$ cat src/rtl/mvu_pkg.sv
// ============================================================================
// Module : mvu_pkg
// Brief  : MVU array constants and APB arbiter state encoding.
// Rev    : 1.0 - initial release
// ============================================================================
`default_nettype none

package mvu_pkg;
   localparam int NMVU            = 8;
   localparam int APB_ARB_TIMEOUT = 256;

   typedef enum logic [1:0] {
      APB_ARB_IDLE   = 2'd0,
      APB_ARB_SETUP  = 2'd1,
      APB_ARB_ACCESS = 2'd2,
      APB_ARB_RESP   = 2'd3
   } apb_arb_state_t;
endpackage

`default_nettype wire

$ cat src/rtl/pito_pkg.sv
// ============================================================================
// Module : pito_pkg
// Brief  : pito SoC APB bus widths shared with the MVU configuration path.
// Rev    : 1.0 - initial release
// ============================================================================
`default_nettype none

package pito_pkg;
   localparam int APB_ADDR_WIDTH = 32;
   localparam int APB_DATA_WIDTH = 32;
endpackage

`default_nettype wire

$ cat src/rtl/rr_arbiter.sv
// ============================================================================
// Module : rr_arbiter
// Brief  : Combinational round-robin picker; first set request at or after
//          ptr_i, wrapping to 0.
// Rev    : 1.0 - initial release
// ============================================================================
`default_nettype none

module rr_arbiter #(
   parameter int NUM_REQ = 8
) (
   input  logic [NUM_REQ-1:0]         req_i,
   input  logic [$clog2(NUM_REQ)-1:0] ptr_i,
   output logic [NUM_REQ-1:0]         gnt_o,
   output logic [$clog2(NUM_REQ)-1:0] idx_o,
   output logic                       valid_o
);
   localparam int IW = $clog2(NUM_REQ);

   int            j;
   logic [IW-1:0] jj;

   always_comb begin
      gnt_o   = '0;
      idx_o   = '0;
      valid_o = 1'b0;
      j       = 0;
      jj      = '0;
      for (int k = 0; k < NUM_REQ; k++) begin
         j = int'(ptr_i) + k;
         if (j >= NUM_REQ) j = j - NUM_REQ;
         jj = IW'(j);
         if (!valid_o && req_i[jj]) begin
            valid_o   = 1'b1;
            gnt_o[jj] = 1'b1;
            idx_o     = jj;
         end
      end
   end
endmodule

`default_nettype wire

$ cat src/rtl/mvu_apb_arbiter.sv
// ============================================================================
// Module : mvu_apb_arbiter
// Brief  : Round-robin sharing of the MVU configuration APB slave between
//          NUM_REQ requesters. Optional ACCESS watchdog: MVU_APB_ARB_TIMEOUT_EN.
// Rev    : 1.0 - initial release
// ============================================================================
`default_nettype none

module mvu_apb_arbiter
   import mvu_pkg::*;
#(
   parameter int NUM_REQ        = mvu_pkg::NMVU,
   parameter int ADDR_WIDTH     = pito_pkg::APB_ADDR_WIDTH,
   parameter int DATA_WIDTH     = pito_pkg::APB_DATA_WIDTH,
   parameter int TIMEOUT_CYCLES = mvu_pkg::APB_ARB_TIMEOUT
) (
   input  logic                           clk,
   input  logic                           rst_n,
   input  logic [NUM_REQ-1:0]             req_psel,
   input  logic [NUM_REQ-1:0]             req_pwrite,
   input  logic [NUM_REQ*ADDR_WIDTH-1:0]  req_paddr,
   input  logic [NUM_REQ*DATA_WIDTH-1:0]  req_pwdata,
   output logic [NUM_REQ-1:0]             req_pready,
   output logic [DATA_WIDTH-1:0]          req_prdata,
   output logic [NUM_REQ-1:0]             req_pslverr,
   output logic                           m_psel,
   output logic                           m_penable,
   output logic                           m_pwrite,
   output logic [ADDR_WIDTH-1:0]          m_paddr,
   output logic [DATA_WIDTH-1:0]          m_pwdata,
   input  logic [DATA_WIDTH-1:0]          m_prdata,
   input  logic                           m_pready,
   input  logic                           m_pslverr,
   output logic                           busy,
   output logic [$clog2(NUM_REQ)-1:0]     grant_id
);
   localparam int IW = $clog2(NUM_REQ);

   localparam logic [1:0] ST_IDLE   = APB_ARB_IDLE;
   localparam logic [1:0] ST_SETUP  = APB_ARB_SETUP;
   localparam logic [1:0] ST_ACCESS = APB_ARB_ACCESS;
   localparam logic [1:0] ST_RESP   = APB_ARB_RESP;

   logic [1:0]            state_q,  state_d;
   logic [IW-1:0]         rr_ptr_q, rr_ptr_d;
   logic [IW-1:0]         grant_q,  grant_d;
   logic [ADDR_WIDTH-1:0] addr_q,   addr_d;
   logic [DATA_WIDTH-1:0] wdata_q,  wdata_d;
   logic                  write_q,  write_d;
   logic [DATA_WIDTH-1:0] rdata_q,  rdata_d;
   logic                  err_q,    err_d;

   logic [NUM_REQ-1:0]    w_gnt;
   logic [IW-1:0]         w_idx;
   logic                  w_valid;

   rr_arbiter #(.NUM_REQ(NUM_REQ)) u_rr (
      .req_i   (req_psel),
      .ptr_i   (rr_ptr_q),
      .gnt_o   (w_gnt),
      .idx_o   (w_idx),
      .valid_o (w_valid)
   );

`ifdef MVU_APB_ARB_TIMEOUT_EN
   localparam int CW = $clog2(TIMEOUT_CYCLES + 1);
   logic [CW-1:0] cnt_q, cnt_d;
   logic          w_timeout;

   // cnt_q counts completed ACCESS cycles, so this fires in the last allowed one
   assign w_timeout = (cnt_q == CW'(TIMEOUT_CYCLES - 1));
`else
   logic [31:0] w_unused_timeout;
   assign w_unused_timeout = 32'(TIMEOUT_CYCLES);
`endif

   always_comb begin
      state_d  = state_q;
      rr_ptr_d = rr_ptr_q;
      grant_d  = grant_q;
      addr_d   = addr_q;
      wdata_d  = wdata_q;
      write_d  = write_q;
      rdata_d  = rdata_q;
      err_d    = err_q;
`ifdef MVU_APB_ARB_TIMEOUT_EN
      cnt_d    = cnt_q;
`endif
      case (state_q)
         ST_IDLE: begin
            if (w_valid) begin
               state_d = ST_SETUP;
               grant_d = w_idx;
               addr_d  = req_paddr[int'(w_idx)*ADDR_WIDTH +: ADDR_WIDTH];
               wdata_d = req_pwdata[int'(w_idx)*DATA_WIDTH +: DATA_WIDTH];
               write_d = |(req_pwrite & w_gnt);
            end
         end
         ST_SETUP: begin
            state_d = ST_ACCESS;
`ifdef MVU_APB_ARB_TIMEOUT_EN
            cnt_d   = '0;
`endif
         end
         ST_ACCESS: begin
`ifdef MVU_APB_ARB_TIMEOUT_EN
            cnt_d = cnt_q + 1'b1;
`endif
            if (m_pready) begin
               rdata_d = m_prdata;
               err_d   = m_pslverr;
               state_d = ST_RESP;
            end
`ifdef MVU_APB_ARB_TIMEOUT_EN
            else if (w_timeout) begin
               rdata_d = '0;
               err_d   = 1'b1;
               state_d = ST_RESP;
            end
`endif
         end
         ST_RESP: begin
            state_d  = ST_IDLE;
            rr_ptr_d = (grant_q == IW'(NUM_REQ - 1)) ? '0 : grant_q + 1'b1;
         end
         default: state_d = ST_IDLE;
      endcase
   end

   always_ff @(posedge clk) begin
      if (!rst_n) begin
         state_q  <= ST_IDLE;
         rr_ptr_q <= '0;
         grant_q  <= '0;
         addr_q   <= '0;
         wdata_q  <= '0;
         write_q  <= 1'b0;
         rdata_q  <= '0;
         err_q    <= 1'b0;
`ifdef MVU_APB_ARB_TIMEOUT_EN
         cnt_q    <= '0;
`endif
      end else begin
         state_q  <= state_d;
         rr_ptr_q <= rr_ptr_d;
         grant_q  <= grant_d;
         addr_q   <= addr_d;
         wdata_q  <= wdata_d;
         write_q  <= write_d;
         rdata_q  <= rdata_d;
         err_q    <= err_d;
`ifdef MVU_APB_ARB_TIMEOUT_EN
         cnt_q    <= cnt_d;
`endif
      end
   end

   // Outputs decode from registered state only, so they are glitch-free
   assign m_psel     = (state_q == ST_SETUP) || (state_q == ST_ACCESS);
   assign m_penable  = (state_q == ST_ACCESS);
   assign m_pwrite   = m_psel & write_q;
   assign m_paddr    = m_psel ? addr_q  : '0;
   assign m_pwdata   = m_psel ? wdata_q : '0;
   assign busy       = (state_q != ST_IDLE);
   assign grant_id   = grant_q;
   assign req_prdata = (state_q == ST_RESP) ? rdata_q : '0;

   always_comb begin
      req_pready  = '0;
      req_pslverr = '0;
      if (state_q == ST_RESP) begin
         req_pready[grant_q]  = 1'b1;
         req_pslverr[grant_q] = err_q;
      end
   end
endmodule

`default_nettype wire

$ cat config.mk
export PLATFORM = ihp-sg13g2
export DESIGN_NAME = mvu_apb_arbiter
export DESIGN_NICKNAME = d
export VERILOG_FILES = /design/src/rtl/mvu_pkg.sv /design/src/rtl/pito_pkg.sv /design/src/rtl/rr_arbiter.sv /design/src/rtl/mvu_apb_arbiter.sv
export SDC_FILE = /design/constraint.sdc
export NUM_CORES = 1
export LEC_CHECK = 0
export ABC_CLOCK_PERIOD_IN_PS = 2400
export BUFFER_PORTS_ARGS = -buffer_cell sg13g2_buf_2
export CAP_MARGIN = 20
export CORE_ASPECT_RATIO = 1.75
export CORE_UTILIZATION = 49
export CTS_CLUSTER_DIAMETER = 200
export DETAILED_ROUTE_END_ITERATION = 12
export HOLD_SLACK_MARGIN = 0.05
export PLACE_DENSITY = 0.85
export SETUP_SLACK_MARGIN = 0.15
export SYNTH_ARGS = -nofsm -noshare
export SYNTH_HDL_FRONTEND = slang
export SYNTH_SLANG_ARGS = --single-unit
$ cat constraint.sdc
create_clock -name clk -period 2.4 [get_ports clk]
set_clock_uncertainty 0.15 [all_clocks]
set_input_delay 0.36 -clock clk [delete_from_list [all_inputs] [get_ports clk]]
set_output_delay 0.36 -clock clk [all_outputs]
set_load 0.005 [all_outputs]
==> results of run 1 <==
[metrics by stage]
| step | power (uW) | worst slack [ns] | TNS (ns) |
|---|---|---|---|
| finish | 11080 | -0.1299 | -4.556 |
| global route | 11470 | -0.2295 | -10.08 |
| CTS | 10470 | 0.02473 | 0 |
| detailed placement | 8427 | -0.4602 | -10.74 |
| global placement | 8267 | -0.1182 | -3.765 |
| floorplan | 6710 | 0.2161 | 0 |
[synth_stat cells (all sizes together)]
cell	instances
nand4	5
nor2b	7
nor2	224
and4	1
nand3	13
nand3b	3
and3	3
or3	3
a21oi	27
or4	2
mux4	71
nor4	71
nand2	29
xor2	1
a22oi	11
nand2b	12
and2	144
buf	131
xnor2	2
tiehi	1
mux2	176
or2	7
a21o	11
inv	20
dfrbpq	106
a221oi	22
nor3	24
o21ai	84
[critical path: stages (launching register included)]
cell	delay [ns]
dfrbpq_2	0.23
mux2_2	0.21
mux2_1	0.12
or3_1	0.19
buf_2	0.10
a221oi_1	0.16
buf_2	0.13
o21ai_1	0.06
a22oi_1	0.15
buf_1	0.11
buf_1	0.07
buf_2	0.10
buf_16	0.10
buf_16	0.09
buf_16	0.08
mux2_1	0.13
nor2_2	0.06
nor4_2	0.15
[power groups by stage]
stage	clock network [uW]	logic (uW)	registers, uW
global route	1670	6530	3280
global placement	0	5040	3220
CTS	1590	5650	3220
finish	1570	6260	3240
detailed placement	0	5180	3240
floorplan	0	3550	3160
[worst min-delay path by stage]
stage          slack (ns)  depth (start not counted)          end          from
2_1_floorplan        0.16                          2      write_q       write_q
3_3_place_gp         0.15                          2  grant_id[0]   grant_id[0]
3_5_place_dp         0.16                          2  grant_id[0]   grant_id[0]
4_1_cts              0.13                          3  rdata_q[16]  m_prdata[16]
5_1_grt              0.13                          3  rdata_q[16]  m_prdata[16]
6_report             0.17                          3  rdata_q[16]  m_prdata[16]
[repair_timing]
action                                  4_1_cts  5_1_grt
hold buffers                                  0        0
resized for setup                           112       64
pin swaps                                    17       43
setup buffers                                23       13
endpoints found under the setup margin       65       77
[registers in the layout (all words and copies together) (netlist names)]
name / count
addr_q: 32
rdata_q: 32
wdata_q: 32
grant_id: 3
rr_ptr_q: 3
state_q: 2
err_q: 1
write_q: 1
[cell families (layout without fill, tap and decap cells)]
kind of cell    count (synthesis)  after routing  synth area share [%]
buf+inv                       151           1040                 11.14
mux                           247            247                 28.42
compound gates                155            155                 7.697
flops                         106            106                 25.01
xor+xnor                        3              3                0.2097
other cells                     1            106               0.03495
simple gates                  548            548                 27.49
[per-layer routing]
layer / GRT usage [%] / up-vias / routed length [um]
Metal5: 0 / - / 174
Metal4: 6.337 / 29 / 14720
Metal3: 25.66 / 1498 / 34390
Metal2: 47.60 / 7103 / 40950
Metal1: - / 6389 / -
[cell usage in the layout (no fill, tap or decap), types with 3 or more instances in the layout]
master and instances:
nor4_1 5, nor2b_1 6, a21o_1 10, mux4_1 71
a21oi_1 24, nand4_1 5, nand2_2 3, tiehi 106
nand3_1 13, and2_1 143, buf_2 728, inv_1 25
mux2_1 170, a221oi_1 22, nor3_1 22, nand3b_1 3
or2_1 7, nor2_1 92, a22oi_1 11, mux2_2 6
dfrbpq_2 3, a21oi_2 3, buf_8 63, and3_1 3
nor2_2 132, nand2b_1 12, nor4_2 66, buf_4 12
buf_1 166, o21ai_1 84, dfrbpq_1 103, nand2_1 26
or3_1 3, buf_16 45
[final cells by class]
| cell class | instances | area share, % |
|---|---|---|
| clock buffers | 17 | 2.409 |
| repair buffers | 997 | 34.60 |
| flip-flops and latches | 106 | 16.71 |
| tie cells | 106 | 2.473 |
| inverters | 20 | 0.3558 |
| clock inverters | 6 | 0.1050 |
| multi-input cells | 953 | 43.35 |
==> metrics.md, run 1 <==
| Metric | Value |
|---|---|
| Sw Share | `32.23%` |
| Post-Synthesis Cells | `1211` |
| Placed instance area | `approximately 29000 sq um` |
| Synth top area share | `25.01%` |
| DIE AREA | `58580 sq um` |
| Slew @ Worst Pin | `0.2434 ns` |
| Fin. max-slew vios | `0` |
| Multi-input gate area | `13480 sq um` |
| Pre-antenna DRT Iters | `5` |
| Initial DRC count | `about 1.5k` |
| Dominant cell type by area after synthesis | `dfrbpq_1` |
| Worst setup path start | `rr_ptr_q[1]` |
| Antenna violations before repair | `0` |
| H-tree Lvls | `4` |
| Vias | `approximately 15k` |
| Worst vdd ir | `9.570 mV` |
| Die Y | `307.3 um` |
| RSZ-0062 raised after global routing | `yes` |
| Die width | `~190 um` |
| Slew margin rel. | `90.29%` |
| Crit path to | `wdata_q[13]` |
| Clock Tree Buf Depth | `2` |
| Status | `complete, but fails checks` |
| Core footprint | `41610 sq um` |
| Required @ worst endpoint | `2.40 ns` |
| Setup CP Type | `flop to flop` |
| Row count | `71` |
| FF-to-FF End | `wdata_q[13]` |
| Inserted Clock Buffers | `17` |
| HPWL after DPL | `68030 um` |
| Post-synthesis sequential area ratio | `approximately 25%` |
| Utilization after layout | `74.76%` |
| Later-pin clock latency in the skew report | `roughly 0.3 ns` |
| Ranking of synthesized cells by area | `dfrbpq_1 25%, mux2_1 15%, mux4_1 13%` |
| Tap Count | `0` |
| Post-route DRC | `0` |
| Mapped Avg Cell Area | `17.15 sq um` |
| Final setup viols | `64` |
| Worst-path maximum fanout | `8` |
| Yosys warnings | `1` |
| PwrDens | `356.1 nW/um^2` |
| Share of layout cells above drive strength 1 | `48.39%` |
| Area growth from synthesis to layout | `49.81%` |
| GRT Residual Overflow | `0` |
| Worst Path Arrival | `approximately 2.5 ns` |
| Initial Util | `between 40% and 50%` |
| Final Hold Viols | `0` |
| Reg2reg start | `rr_ptr_q[1]` |
| CTS tree | `built` |
| #FFs+latches synth | `106` |
| Largest net degree at the start of global routing | `17` |
| Clock root buffer | `buf_8` |
| Final hold slack | `between 0.15 and 0.2 ns` |
| Ports | `between 600 and 700` |
| Placed Instances | `2147` |
| Reg area | `a little over 5000 sq um` |
| Final Non-Filler Cells | `2205` |
| Clock Sinks | `106` |
| First-pass GRT wire length | `121300 um` |
| Reg2Reg Depth | `17` |
| Vias/cell | `6.811` |
| Post-Route WL | `90230 um` |
| Fmax | `approximately 400 MHz` |
| GRT Overall Usage | `19.13%` |
| Seq pwr share | `29.3%` |
| Max cap viols | `0` |
| Comb pwr share | `56.5%` |
| DRT antenna net count | `0` |
| Period minus WS final | `2.530 ns` |
| PnR worst setup slack | `-0.1299 ns` |
| Clk network pwr share | `14.2%` |
| FILL cells | `1599` |
| WL/cell | `40.92 um` |
| Synth Cell Area | `slightly above 20000 sq um` |
| N_diodes | `0` |
| Final RePlAce weighted congestion | `roughly 0.68` |
| Critical path launch point type | `flop` |
| Fin nets | `roughly 2.8k` |
| Final Cell Area | `31110 sq um` |
| Failing checks | `max-fanout violations, negative setup slack` |
| Switch Pwr | `3571 uW` |
| Vias in the first global route | `14.23k` |
| Hold crit path type | `input port to flop` |
| Reg2reg setup slack | `-0.13 ns` |
| Leakage power | `0.9886 uW` |
| Pint | `7506 uW` |
| Crit end category | `flop` |
| Port Buffers | `~680` |
| Crit share post-route | `105.4%` |
| Netlist cell types | `40` |
| Reg clk slew, reported paths | `0.03 ns` |
| Pins over their fanout limit | `1` |
Note: power is estimated with default switching activity, not from simulation.
==> inputs of run 2 (changes only) <==
--- a/config.mk
+++ b/config.mk
@@ -9,11 +9,12 @@
 export BUFFER_PORTS_ARGS = -buffer_cell sg13g2_buf_2
 export CAP_MARGIN = 20
 export CORE_ASPECT_RATIO = 1.75
-export CORE_UTILIZATION = 49
+export CORE_UTILIZATION = 50
+export CTS_BUF_LIST = sg13g2_buf_4 sg13g2_buf_8
 export CTS_CLUSTER_DIAMETER = 200
 export DETAILED_ROUTE_END_ITERATION = 12
 export HOLD_SLACK_MARGIN = 0.05
-export PLACE_DENSITY = 0.85
+export PLACE_DENSITY = 0.87
 export SETUP_SLACK_MARGIN = 0.15
 export SYNTH_ARGS = -nofsm -noshare
 export SYNTH_HDL_FRONTEND = slang
==> metrics.md, run 2 (same netlist as run 1, synthesis figures left out) <==
| Metric | Value |
|---|---|
| Status | `complete, but fails checks` |
| Failing checks | `max-fanout violations, negative setup slack` |
| WP buf/inv | `7 (-1)` |
| DRT antenna net count | `0 (unchanged)` |
| Setup CP Type | `flop to flop` |
| Commonest non-fill, non-tap cell in the layout | `buf_2` |
| First-pass GRT wire length | `121800 um (+0.44%)` |
| Inserted Clock Buffers | `17 (unchanged)` |
| Slew margin rel. | `85.75% (-4.5 points)` |
| Antenna violations before repair | `0 (unchanged)` |
| WL/cell | `42.98 um (+5.0%)` |
| RSZ-0062 raised after global routing | `yes` |
| Clock Tree Buf Depth | `2 (unchanged)` |
| Biggest regs | `addr_q (32), rdata_q (32), wdata_q (32)` |
| Pre-CTS setup slack | `-0.2191 ns (+0.2412 ns)` |
| Clock root buffer | `buf_8` |
| HPWL after DPL | `70650 um (+3.8%)` |
| CP max stage delay | `0.23 ns (about the same)` |
| Core footprint | `40640 sq um (-2.3%)` |
| Crit end category | `flop` |
| Port Buffers | `682 (unchanged)` |
| Later-pin clock latency in the skew report | `0.24 ns (-0.06 ns)` |
| Die Y | `304.6 um (-0.89%)` |
| H-tree Lvls | `4 (unchanged)` |
| Reg clk slew, reported paths | `0.04 ns (about the same)` |
| Final setup viols | `21 (-67%)` |
| Reg area | `5195 sq um (about the same)` |
| Most frequent CP cell | `buf_2` |
| N_diodes | `0 (unchanged)` |
| Reg2Reg Depth | `16 (-1)` |
| Fmax | `399.7 MHz (+1.1%)` |
| DIE AREA | `57580 sq um (-1.7%)` |
| Area growth from synthesis to layout | `47.50%` |
| GRT Overall Usage | `19.58% (+0.45 points)` |
| Worst-path maximum fanout | `8 (unchanged)` |
| Reg2reg setup slack | `-0.10 ns (+0.03 ns)` |
| Initial Util | `51.09% (+1.2 points)` |
| Crit share post-route | `104.3% (-1.2 points)` |
| Leakage power | `0.9531 uW (-3.6%)` |
| Tap Count | `0 (unchanged)` |
| Critical path cell sequence | `buf_1 > mux4_1 > a221oi_1 > buf_2 > nand2_2 > a221oi_1 > buf_2 > o21ai_1 > a22oi_1 > buf_8 > buf_16 > buf_8 > buf_2 > mux2_1 > nor2_2 > nor4_2` |
| PnR worst setup slack | `-0.1022 ns (+0.02771 ns)` |
| Post-route DRC | `0 (unchanged)` |
| Final Hold Viols | `0 (unchanged)` |
| Vias in the first global route | `14.11k (-0.84%)` |
| Vias | `15.29k (+1.8%)` |
| Hold Path Cell Cnt | `2 (-1)` |
| Setup TNS | `-0.6412 ns (+3.915 ns)` |
| Metal3 routed WL | `34990 um (+1.8%)` |
| FILL cells | `1494 (-6.6%)` |
| Worst Path Arrival | `2.42 ns (-0.11 ns)` |
| Max cap viols | `0 (unchanged)` |
| Slowest CP cell | `dfrbpq_1` |
| Final RePlAce weighted congestion | `0.7229 (+6.0%)` |
| Pins over their fanout limit | `1 (unchanged)` |
| Period minus WS final | `2.502 ns (-0.02771 ns)` |
| Critical path launch point type | `flop` |
| FF-to-FF End | `wdata_q[19]` |
| Critical path's top delay family | `buffers and inverters` |
| Slew @ Worst Pin | `0.3572 ns (+0.1138 ns)` |
| Initial DRC count | `1818 (+19%)` |
| Fin nets | `2755 (-0.36%)` |
| Multi-input gate area | `13540 sq um (+0.38%)` |
| Share of layout cells above drive strength 1 | `48.79% (+0.40 points)` |
| Pre-antenna DRT Iters | `5 (unchanged)` |
| Wire length on Metal2 | `41060 um (+0.26%)` |
| CTS tree | `built` |
| Post-Route WL | `94350 um (+4.6%)` |
| Required @ worst endpoint | `2.32 ns (-0.08 ns)` |
| Hold crit path type | `flop to flop` |
| Worst vdd ir | `5.693 mV (-41%)` |
| Clock Sinks | `106 (unchanged)` |
| Worst Min Path Start | `grant_id[1]` |
| Vias/cell | `6.968 (+2.3%)` |
| GRT Residual Overflow | `0 (unchanged)` |
| Reg2reg start | `rr_ptr_q[2]` |
| Row count | `70 (-1.4%)` |
| Metal4 WL post-DR | `17950 um (+22%)` |
| Largest net degree at the start of global routing | `17 (unchanged)` |
| Die width | `189.0 um (-0.82%)` |
| Worst Hold Endpoint | `grant_id[1]` |
| PwrDens | `347.1 nW/um^2 (-2.5%)` |
| Fin. max-slew vios | `0 (unchanged)` |
| Most frequent cells in the layout | `729 x buf_2, 174 x mux2_1, 164 x buf_1, 150 x nor2_2, 142 x and2_1` |
| Ports | `683 (unchanged)` |
## run 2: worst max path at each step
stage	from	end	cells after the start
after floorplan	req_psel[2]	addr_q[27]	15
after global placement	req_psel[0]	wdata_q[5]	14
after detailed placement	req_psel[0]	wdata_q[5]	14
after CTS	rr_ptr_q[1]	wdata_q[31]	15
after global routing	rr_ptr_q[2]	wdata_q[19]	16
final	rr_ptr_q[2]	wdata_q[19]	16
## run 2: per-layer routing
metal / GRT usage [%] / part of all wire (%)
Metal4: 7.164 / 19
Metal5: 0.01824 / 0.37
Metal2: 48.49 / 44
Metal3: 25.95 / 37
## run 2: through the flow
stage          hold WS [ns]  instances  instance area, sq um  utilization (%)  power [uW]
2_1_floorplan        0.1582       1316                 21530                -        6710
3_3_place_gp         0.1450       2130                 28480            70.07        8183
3_5_place_dp         0.1684       2130                 28480            70.07        8374
4_1_cts              0.1788       2175                 29820            73.37        9836
5_1_grt              0.1987       2195                 30630            75.36       10980
6_report             0.1723       2195                 30630            75.36       10630
## run 2: cell type report
class,count,share of cell area (%)
clock buffer,17,1.309
clock inverter,6,0.1066
inverter,20,0.3673
multi-input combinational,953,44.19
sequential,106,16.96
tie,106,2.512
timing repair buffer,987,34.55
## run 2: where the power goes
part,total (uW),switching [uW],internal [uW]
clock,1010,480,525
sequential,3240,210,3030
combinational,6380,2920,3470
total,10600,3600,7030
## run 2: worst reg2reg max path, stage by stage, from the launching register on
cell	delay, ns
dfrbpq_1	0.23
buf_1	0.16
mux4_1	0.19
a221oi_1	0.13
buf_2	0.14
nand2_2	0.08
a221oi_1	0.10
buf_2	0.13
o21ai_1	0.06
a22oi_1	0.12
buf_8	0.13
buf_16	0.09
buf_8	0.09
buf_2	0.12
mux2_1	0.15
nor2_2	0.07
nor4_2	0.20
## run 2: timing repair
item	4_1_cts	5_1_grt
endpoints found under the hold margin	0	0
pin swaps	64	56
hold buffers	0	0
endpoints found under the setup margin	66	66
setup buffers	22	20
resized for setup	106	87
